==> src/rtl/multi_cycle_cpu_pkg.sv <==
// Shared definitions for the multi-cycle CPU: opcodes, FSM states, ALU operations and
// instruction field positions.
package multi_cycle_cpu_pkg;

  localparam logic [5:0] OpAdd  = 6'b000000;
  localparam logic [5:0] OpAddi = 6'b000001;
  localparam logic [5:0] OpSub  = 6'b000010;
  localparam logic [5:0] OpOri  = 6'b010000;
  localparam logic [5:0] OpAnd  = 6'b010001;
  localparam logic [5:0] OpOr   = 6'b010010;
  localparam logic [5:0] OpSw   = 6'b100110;
  localparam logic [5:0] OpLw   = 6'b100111;
  localparam logic [5:0] OpBeq  = 6'b110000;
  localparam logic [5:0] OpJ    = 6'b111000;
  localparam logic [5:0] OpHalt = 6'b111111;

  typedef enum logic [2:0] {StFetch, StDecode, StExec, StMem, StWb, StHalt} state_e;

  typedef enum logic [1:0] {AluAdd, AluSub, AluAnd, AluOr} alu_op_e;

  localparam int unsigned OpMsb  = 31;
  localparam int unsigned OpLsb  = 26;
  localparam int unsigned RsMsb  = 25;
  localparam int unsigned RsLsb  = 21;
  localparam int unsigned RtMsb  = 20;
  localparam int unsigned RtLsb  = 16;
  localparam int unsigned RdMsb  = 15;
  localparam int unsigned RdLsb  = 11;
  localparam int unsigned ImmMsb = 15;
  localparam int unsigned ImmLsb = 0;
  localparam int unsigned TgtMsb = 25;
  localparam int unsigned TgtLsb = 0;

  function automatic logic is_known_op(input logic [5:0] op);
    case (op)
      OpAdd, OpAddi, OpSub, OpOri, OpAnd, OpOr, OpSw, OpLw, OpBeq, OpJ, OpHalt: return 1'b1;
      default: return 1'b0;
    endcase
  endfunction

endpackage

==> src/rtl/mcc_regfile.sv <==
// 32x32 register file: two asynchronous read ports, one synchronous write port,
// cleared by the asynchronous active-low reset.
module mcc_regfile #(
  parameter bit ZERO_REG_HARDWIRED = 1'b1
) (
  input  logic        clk,
  input  logic        reset,
  input  logic [4:0]  i_raddr_a,
  output logic [31:0] o_rdata_a,
  input  logic [4:0]  i_raddr_b,
  output logic [31:0] o_rdata_b,
  input  logic        i_we,
  input  logic [4:0]  i_waddr,
  input  logic [31:0] i_wdata
);

  logic [31:0] r_regs [32];

  always_ff @(posedge clk or negedge reset) begin
    if (!reset) begin
      for (int i = 0; i < 32; i++) r_regs[i] <= '0;
    end else if (i_we && !(ZERO_REG_HARDWIRED && i_waddr == 5'd0)) begin
      r_regs[i_waddr] <= i_wdata;
    end
  end

  assign o_rdata_a = (ZERO_REG_HARDWIRED && i_raddr_a == 5'd0) ? 32'h0 : r_regs[i_raddr_a];
  assign o_rdata_b = (ZERO_REG_HARDWIRED && i_raddr_b == 5'd0) ? 32'h0 : r_regs[i_raddr_b];

endmodule

==> src/rtl/multi_cycle_cpu.sv <==
// Multi-cycle MIPS-style core: FETCH/DECODE/EXEC/MEM/WB state machine sharing one
// req/ack memory port for instruction fetch and data access.
module multi_cycle_cpu #(
  parameter int unsigned ADDR_W             = 32,
  parameter logic [31:0] RESET_PC           = 32'h0,
  parameter bit          ZERO_REG_HARDWIRED = 1'b1
) (
  input  logic              clk,
  input  logic              reset,
  output logic              mem_req,
  output logic              mem_we,
  output logic [ADDR_W-1:0] mem_addr,
  output logic [31:0]       mem_wdata,
  input  logic [31:0]       mem_rdata,
  input  logic              mem_ack,
  output logic [ADDR_W-1:0] pc_out,
  output logic              retire,
  output logic              halted,
  output logic              illegal
);
  import multi_cycle_cpu_pkg::*;

  state_e            r_state, w_state_next;
  logic [ADDR_W-1:0] r_pc;
  logic [31:0]       r_ir, r_a, r_b, r_imm, r_aluout, r_mdr;
  logic              r_retire, r_illegal;
  logic              w_retire_next, w_illegal_set, w_rf_we, w_is_rtype;
  logic [5:0]        w_op;
  logic [4:0]        w_rs, w_rt, w_rd, w_rf_waddr;
  logic [15:0]       w_imm16;
  logic [25:0]       w_target;
  logic [31:0]       w_imm_ext, w_rs_data, w_rt_data, w_alu_b, w_alu_res, w_rf_wdata;
  logic [ADDR_W-1:0] w_pc_plus4, w_jump_pc, w_branch_pc;
  alu_op_e           w_alu_op;

  assign w_op     = r_ir[OpMsb:OpLsb];
  assign w_rs     = r_ir[RsMsb:RsLsb];
  assign w_rt     = r_ir[RtMsb:RtLsb];
  assign w_rd     = r_ir[RdMsb:RdLsb];
  assign w_imm16  = r_ir[ImmMsb:ImmLsb];
  assign w_target = r_ir[TgtMsb:TgtLsb];

  assign w_is_rtype = (w_op == OpAdd) || (w_op == OpSub) || (w_op == OpAnd) || (w_op == OpOr);
  assign w_imm_ext  = (w_op == OpOri) ? {16'h0, w_imm16} : {{16{w_imm16[15]}}, w_imm16};
  assign w_alu_b    = w_is_rtype ? r_b : r_imm;

  always_comb begin
    w_alu_op = AluAdd;
    case (w_op)
      OpSub:        w_alu_op = AluSub;
      OpAnd:        w_alu_op = AluAnd;
      OpOr, OpOri:  w_alu_op = AluOr;
      default:      w_alu_op = AluAdd;
    endcase
  end

  always_comb begin
    w_alu_res = '0;
    unique case (w_alu_op)
      AluAdd:  w_alu_res = r_a + w_alu_b;
      AluSub:  w_alu_res = r_a - w_alu_b;
      AluAnd:  w_alu_res = r_a & w_alu_b;
      AluOr:   w_alu_res = r_a | w_alu_b;
      default: w_alu_res = '0;
    endcase
  end

  // Jump keeps the PC's top region bits above bit 27; works down to ADDR_W = 28.
  assign w_pc_plus4  = r_pc + ADDR_W'(32'd4);
  assign w_jump_pc   = (r_pc & ~ADDR_W'(32'h0FFF_FFFF)) | ADDR_W'({w_target, 2'b00});
  assign w_branch_pc = r_pc + ADDR_W'(r_imm << 2);

  assign w_rf_waddr = w_is_rtype ? w_rd : w_rt;
  assign w_rf_wdata = (w_op == OpLw) ? r_mdr : r_aluout;

  mcc_regfile #(
    .ZERO_REG_HARDWIRED(ZERO_REG_HARDWIRED)
  ) u_regfile (
    .clk      (clk),
    .reset    (reset),
    .i_raddr_a(w_rs),
    .o_rdata_a(w_rs_data),
    .i_raddr_b(w_rt),
    .o_rdata_b(w_rt_data),
    .i_we     (w_rf_we),
    .i_waddr  (w_rf_waddr),
    .i_wdata  (w_rf_wdata)
  );

  always_ff @(posedge clk or negedge reset) begin
    if (!reset) r_state <= StFetch;
    else        r_state <= w_state_next;
  end

  always_comb begin
    w_state_next  = r_state;
    w_retire_next = 1'b0;
    w_illegal_set = 1'b0;
    w_rf_we       = 1'b0;
    unique case (r_state)
      StFetch: if (mem_ack) w_state_next = StDecode;
      StDecode: begin
        if (w_op == OpJ) begin
          w_state_next  = StFetch;
          w_retire_next = 1'b1;
        end else if (w_op == OpHalt) begin
          w_state_next  = StHalt;
          w_retire_next = 1'b1;
        end else if (!is_known_op(w_op)) begin
          w_state_next  = StHalt;
          w_illegal_set = 1'b1;
        end else begin
          w_state_next  = StExec;
        end
      end
      StExec: begin
        if (w_op == OpBeq) begin
          w_state_next  = StFetch;
          w_retire_next = 1'b1;
        end else if (w_op == OpLw || w_op == OpSw) begin
          w_state_next  = StMem;
        end else begin
          w_state_next  = StWb;
        end
      end
      StMem: begin
        if (mem_ack) begin
          w_state_next  = (w_op == OpSw) ? StFetch : StWb;
          w_retire_next = (w_op == OpSw);
        end
      end
      StWb: begin
        w_state_next  = StFetch;
        w_retire_next = 1'b1;
        w_rf_we       = 1'b1;
      end
      StHalt:  w_state_next = StHalt;
      default: w_state_next = StFetch;
    endcase
  end

  always_ff @(posedge clk or negedge reset) begin
    if (!reset) begin
      r_pc      <= RESET_PC[ADDR_W-1:0];
      r_ir      <= '0;
      r_a       <= '0;
      r_b       <= '0;
      r_imm     <= '0;
      r_aluout  <= '0;
      r_mdr     <= '0;
      r_retire  <= 1'b0;
      r_illegal <= 1'b0;
    end else begin
      // Registered so retire never depends combinationally on mem_ack.
      r_retire <= w_retire_next;
      if (w_illegal_set) r_illegal <= 1'b1;
      case (r_state)
        StFetch: begin
          if (mem_ack) begin
            r_ir <= mem_rdata;
            r_pc <= w_pc_plus4;
          end
        end
        StDecode: begin
          r_a   <= w_rs_data;
          r_b   <= w_rt_data;
          r_imm <= w_imm_ext;
          if (w_op == OpJ) r_pc <= w_jump_pc;
        end
        StExec: begin
          r_aluout <= w_alu_res;
          if (w_op == OpBeq && r_a == r_b) r_pc <= w_branch_pc;
        end
        StMem: if (mem_ack && w_op != OpSw) r_mdr <= mem_rdata;
        default: ;
      endcase
    end
  end

  // Reset gates the bus so an abandoned handshake drops at once.
  always_comb begin
    mem_req   = 1'b0;
    mem_we    = 1'b0;
    mem_addr  = '0;
    mem_wdata = '0;
    if (reset) begin
      if (r_state == StFetch) begin
        mem_req  = 1'b1;
        mem_addr = r_pc;
      end else if (r_state == StMem) begin
        mem_req   = 1'b1;
        mem_we    = (w_op == OpSw);
        mem_addr  = r_aluout[ADDR_W-1:0];
        mem_wdata = r_b;
      end
    end
  end

  assign pc_out  = r_pc;
  assign retire  = r_retire;
  assign halted  = (r_state == StHalt);
  assign illegal = r_illegal;

endmodule
==> config.mk <==
export PLATFORM = asap7
export DESIGN_NAME = multi_cycle_cpu
export DESIGN_NICKNAME = d
export VERILOG_FILES = /design/src/rtl/multi_cycle_cpu_pkg.sv /design/src/rtl/mcc_regfile.sv /design/src/rtl/multi_cycle_cpu.sv
export SDC_FILE = /design/constraint.sdc
export NUM_CORES = 2
export LEC_CHECK = 0
export ABC_AREA = 1
export BUFFER_PORTS_ARGS = -buffer_cell BUFx2_ASAP7_75t_R
export CAP_MARGIN = 20
export CORE_UTILIZATION = 58
export CORNER = TC
export CTS_CLUSTER_SIZE = 28
export DETAILED_ROUTE_END_ITERATION = 10
export HOLD_SLACK_MARGIN = 15.0
export PLACE_DENSITY = 0.9
export SYNTH_ARGS = -nofsm -noshare
export SYNTH_HDL_FRONTEND = slang
export SYNTH_SLANG_ARGS = --single-unit
export TNS_END_PERCENT = 5
==> constraint.sdc <==
# times in ps, capacitances in fF
create_clock -name clk -period 602 [get_ports clk]
set_input_delay 60.2 -clock clk [delete_from_list [all_inputs] [get_ports clk]]
set_output_delay 60.2 -clock clk [all_outputs]
set_load 1 [all_outputs]
==> metrics.md <==
| Metric | Value |
|---|---|
| CP Data Required Time | `677 ps` |
| Max-Cap Viols | `0` |
| DPL Wire Length | `~24000 microns` |
| Mapped cell area | `between 1000 and 1500 sq um` |
| Sequential share of power | `36.6%` |
| Starting density of the core | `58.28%` |
| Synth top area cells | `DFFASRHQNx1 (39%), AO21x1 (10%), NOR2x1 (9.6%)` |
| Worst-path maximum fanout | `9` |
| Reg area | `456.4 sq um` |
| Cell row count | `between 150 and 200` |
| Slowest CP cell | `DFFASRHQNx1` |
| Period utilisation layout | `104.8%` |
| Count of pins over their slew limit | `54` |
| FF-to-FF path depth | `24` |
| Hold WC Path Type | `input port to async pin` |
| Synth Area per Inst | `0.1279 sq um` |
| Final setup viols | `26` |
| Comb power frac | `4.0%` |
| Diode count | `0` |
| Reg2reg start | `r_ir[26]` |
| Core Region | `2016 sq um` |
| TritonCTS Buffers | `67` |
| Synth top area share | `38.84%` |
| GRT overflow | `0` |
| Leading area contributor after synthesis | `DFFASRHQNx1` |
| Max_slew headroom | `-19.36%` |
| Starting DRT DRC Count | `~3200` |
| VDD IR max | `0.003142 V` |
| Clock Skew | `13.74 ps` |
| Max Fclk | `1.586 GHz` |
| Port Buf Inserts | `133` |
| Io pins | `approximately 140` |
| Sw Pwr | `a little over 1 mW` |
| Asr flop ratio synth | `between 90% and 100%` |
| P_int | `2.550 mW` |
| Tot Pwr | `3.584 mW` |
| Worst Tran Pin Value | `382.0 ps` |
| Switching Fraction | `28.81%` |
| Layout area overhead | `10.34%` |
| WP depth | `24` |
| Nets | `10520` |
| FF-to-FF End | `r_aluout[20]` |
| Routed length per placed instance | `between 3 and 4 microns` |
| Total track usage | `19.05%` |
| Area of the multi-input gates | `605.9 sq um` |
| CTS Root Cell | `BUFx16f` |
| Worst Setup SP | `r_ir[26]` |
| Buffer and inverter count on the worst path | `6` |
| Hold slack final | `25.46 ps` |
| Seq/Total Area, Yosys | `38.84%` |
| Post-Layout Cell Count | `10940` |
| Yosys warns | `1` |
| Endpoint class of the critical path | `flip-flop` |
| Number of routed nets with antenna violations | `0` |
| Final WL | `between 30000 and 40000 microns` |
| Pin count of the biggest net entering global routing | `137` |
| Setup slack after layout | `-28.61 ps` |
| Clock Path Buffers | `3` |
| Crit path DAT | `705 ps` |
| Clk sink count | `between 1000 and 1500` |
| DRC Markers | `0` |
| First-pass GRT wire length | `52090 microns` |
| Register-to-Register Setup Slack | `-29 ps` |
| Violations in the final reports | `max-slew violations, negative setup slack` |
| Vias in the first global route | `85960` |
| Setup CP Type | `flip-flop to flip-flop` |
| Crit path to | `r_aluout[20]` |
| H-tree depth | `3` |
| Placed cell count | `10680` |
| Leakage | `between 1000 and 1500 nW` |
| Routability cong. | `0.6669` |
| Syn Inst Count | `about 9000` |
| Die H | `approximately 47 microns` |
| Slowest Stage Delay on Critical Path | `76 ps` |
| Yosys cell types | `47` |
| Status | `complete, but fails checks` |
| Chip width | `47.01 microns` |
| Drt pass-1 iters | `6` |
| CP top delay family | `compound AO/OA/AOI/OAI gates` |
| Layout cell share with drive strength beyond 1 | `21.40%` |
| Clk network pwr share | `59.4%` |
| Pwr dens | `2764 nW/um^2` |
| Routed vias | `98010` |
| Clk slew on worst S/H paths | `about 18 ps` |
| Dpl ws | `-18.78 ps` |
| CTS tree | `built` |
| CP startpoint kind | `flip-flop` |
| Synth Flop Type | `DFFASRHQNx1` |
| Drt via density | `8.958` |
| Crit path cell chain | `BUFx3, NAND3x2, NOR3x2, BUFx6f, OAI21x1, OAI21x1, BUFx6f, NAND2x2, NOR2x2, AOI21x1, BUFx6f, NOR2x2, NOR2x1, BUFx3, NOR3x1, OA21x2, AOI21x1, OAI21x1, BUFx6f, NAND3x1, NAND2x1, AOI21x1, OAI21x1, AOI22x1` |
| Clock Latency Late Sink | `106 ps` |
| Final Hold Vio Count | `0` |
| Minimum clock period | `630.6 ps` |
| Register bit total from synthesis | `1204` |
| Filler cells | `~8700` |
| RSZ-0062 raised after global routing | `true` |
| DIE AREA | `2210 sq um` |
==> power by group through the flow <==
stage	registers, mW	logic, mW	clock network (mW)
3_3_place_gp	1.35	0.118	0
6_report	1.31	0.143	2.13
5_1_grt	1.31	0.151	2.18
4_1_cts	1.31	0.133	2.10
3_5_place_dp	1.35	0.119	0
2_1_floorplan	1.35	0.0635	0
==> layout by cell type (no fill, tap or decap), types with 63 or more instances in the layout <==
cell type	synthesis	layout
OAI22x1	101	101
NOR2x1	1293	1288
DFFASRHQNx1	1204	1204
TIEHIx1	1	1204
AO21x1	1378	1377
AND2x2	90	89
AO22x1	104	104
AO221x1	292	292
BUFx2	756	259
NAND2x1	489	483
OA211x2	240	240
AND3x1	107	106
AO32x1	105	105
OR3x1	94	94
OA21x2	829	829
INVx1	1258	1243
OAI21x1	319	319
AOI21x1	186	186
BUFx6f	7	98
BUFx3	9	407
BUFx24	0	63
==> worst min-delay path by stage <==
stage | slack (ps) | startpoint | endpoint
after floorplan | 39 | reset | illegal
after global placement | 57 | r_aluout[13] | r_aluout[13]
after detailed placement | 58 | r_aluout[13] | r_aluout[13]
after CTS | 15 | mem_rdata[23] | r_ir[23]
after global routing | 22 | reset | r_ir[7]
final | 25 | reset | pc_out[10]
==> cells by family after synthesis <==
kind of cell             Yosys count  synth area share, %
adder cells (fa/ha/maj)           11               0.1477
XOR/XNOR                          58               0.7929
buffers and inverters           2046                9.667
AND/OR/NAND/NOR                 2215                17.21
AO/OA/AOI/OAI                   3652                33.34
flip-flops                      1204                38.84
other                              2             0.007445
==> synthesized netlist by cell type (all sizes together) (101+ instances only) <==
cell type  instances
NOR2            1314
AO32             105
AND3             107
OA211            240
AOI21            186
DFFASRHQN       1204
BUF              776
OA21             829
AO22             104
NAND2            512
OAI21            319
INV             1270
OAI22            101
AO221            292
AO21            1378
==> flip-flops by register name, indices dropped and copies added (netlist names) <==
name / count
illegal: 1
u_regfile.r_regs: 992
retire: 1
r_mdr: 32
r_state: 3
pc_out: 30
r_b: 32
r_imm: 17
r_aluout: 32
r_ir: 32
r_a: 32
==> layout make-up <==
type                            instances  area share [%]
Inverter                             1270           4.332
Tie cell                             1206           4.068
Tap cell                              416          0.9356
Timing Repair Buffer                  792           5.913
Clock buffer                           93           2.477
Sequential cell                      1204           35.20
Clock inverter                         24          0.3385
Multi-Input combinational cell       5936           46.73
==> routing by layer <==
metal	track usage, %	routed length [microns]
M2	39.64	8253
M3	38.33	17120
M4	9.686	8739
M5	6.090	2006
M6	0.2010	132
M7	0.2045	47
==> timing repair <==
action | CTS | global route
pin swaps | 28 | 20
setup buffers | 13 | 3
endpoints found under the setup margin | 21 | 28
endpoints found under the hold margin | 123 | 0
gates cloned | 1 | 0
hold buffers | 119 | 0
==> through the flow <==
stage               cell area (sq um)  TNS, ps  utilization (%)
detailed placement               1247   -146.4            61.84
finish                           1297   -439.4            64.31
CTS                              1294   -131.5            64.20
global placement                 1247   -37.65            61.84
floorplan                        1228   -184.1                -
global route                     1297   -730.2            64.31
==> tightest hold or removal path, delay by kind of cell <==
family                 cells  cell delay [ps]
buffers and inverters      4               98
Note: power is estimated with default switching activity, not from simulation.
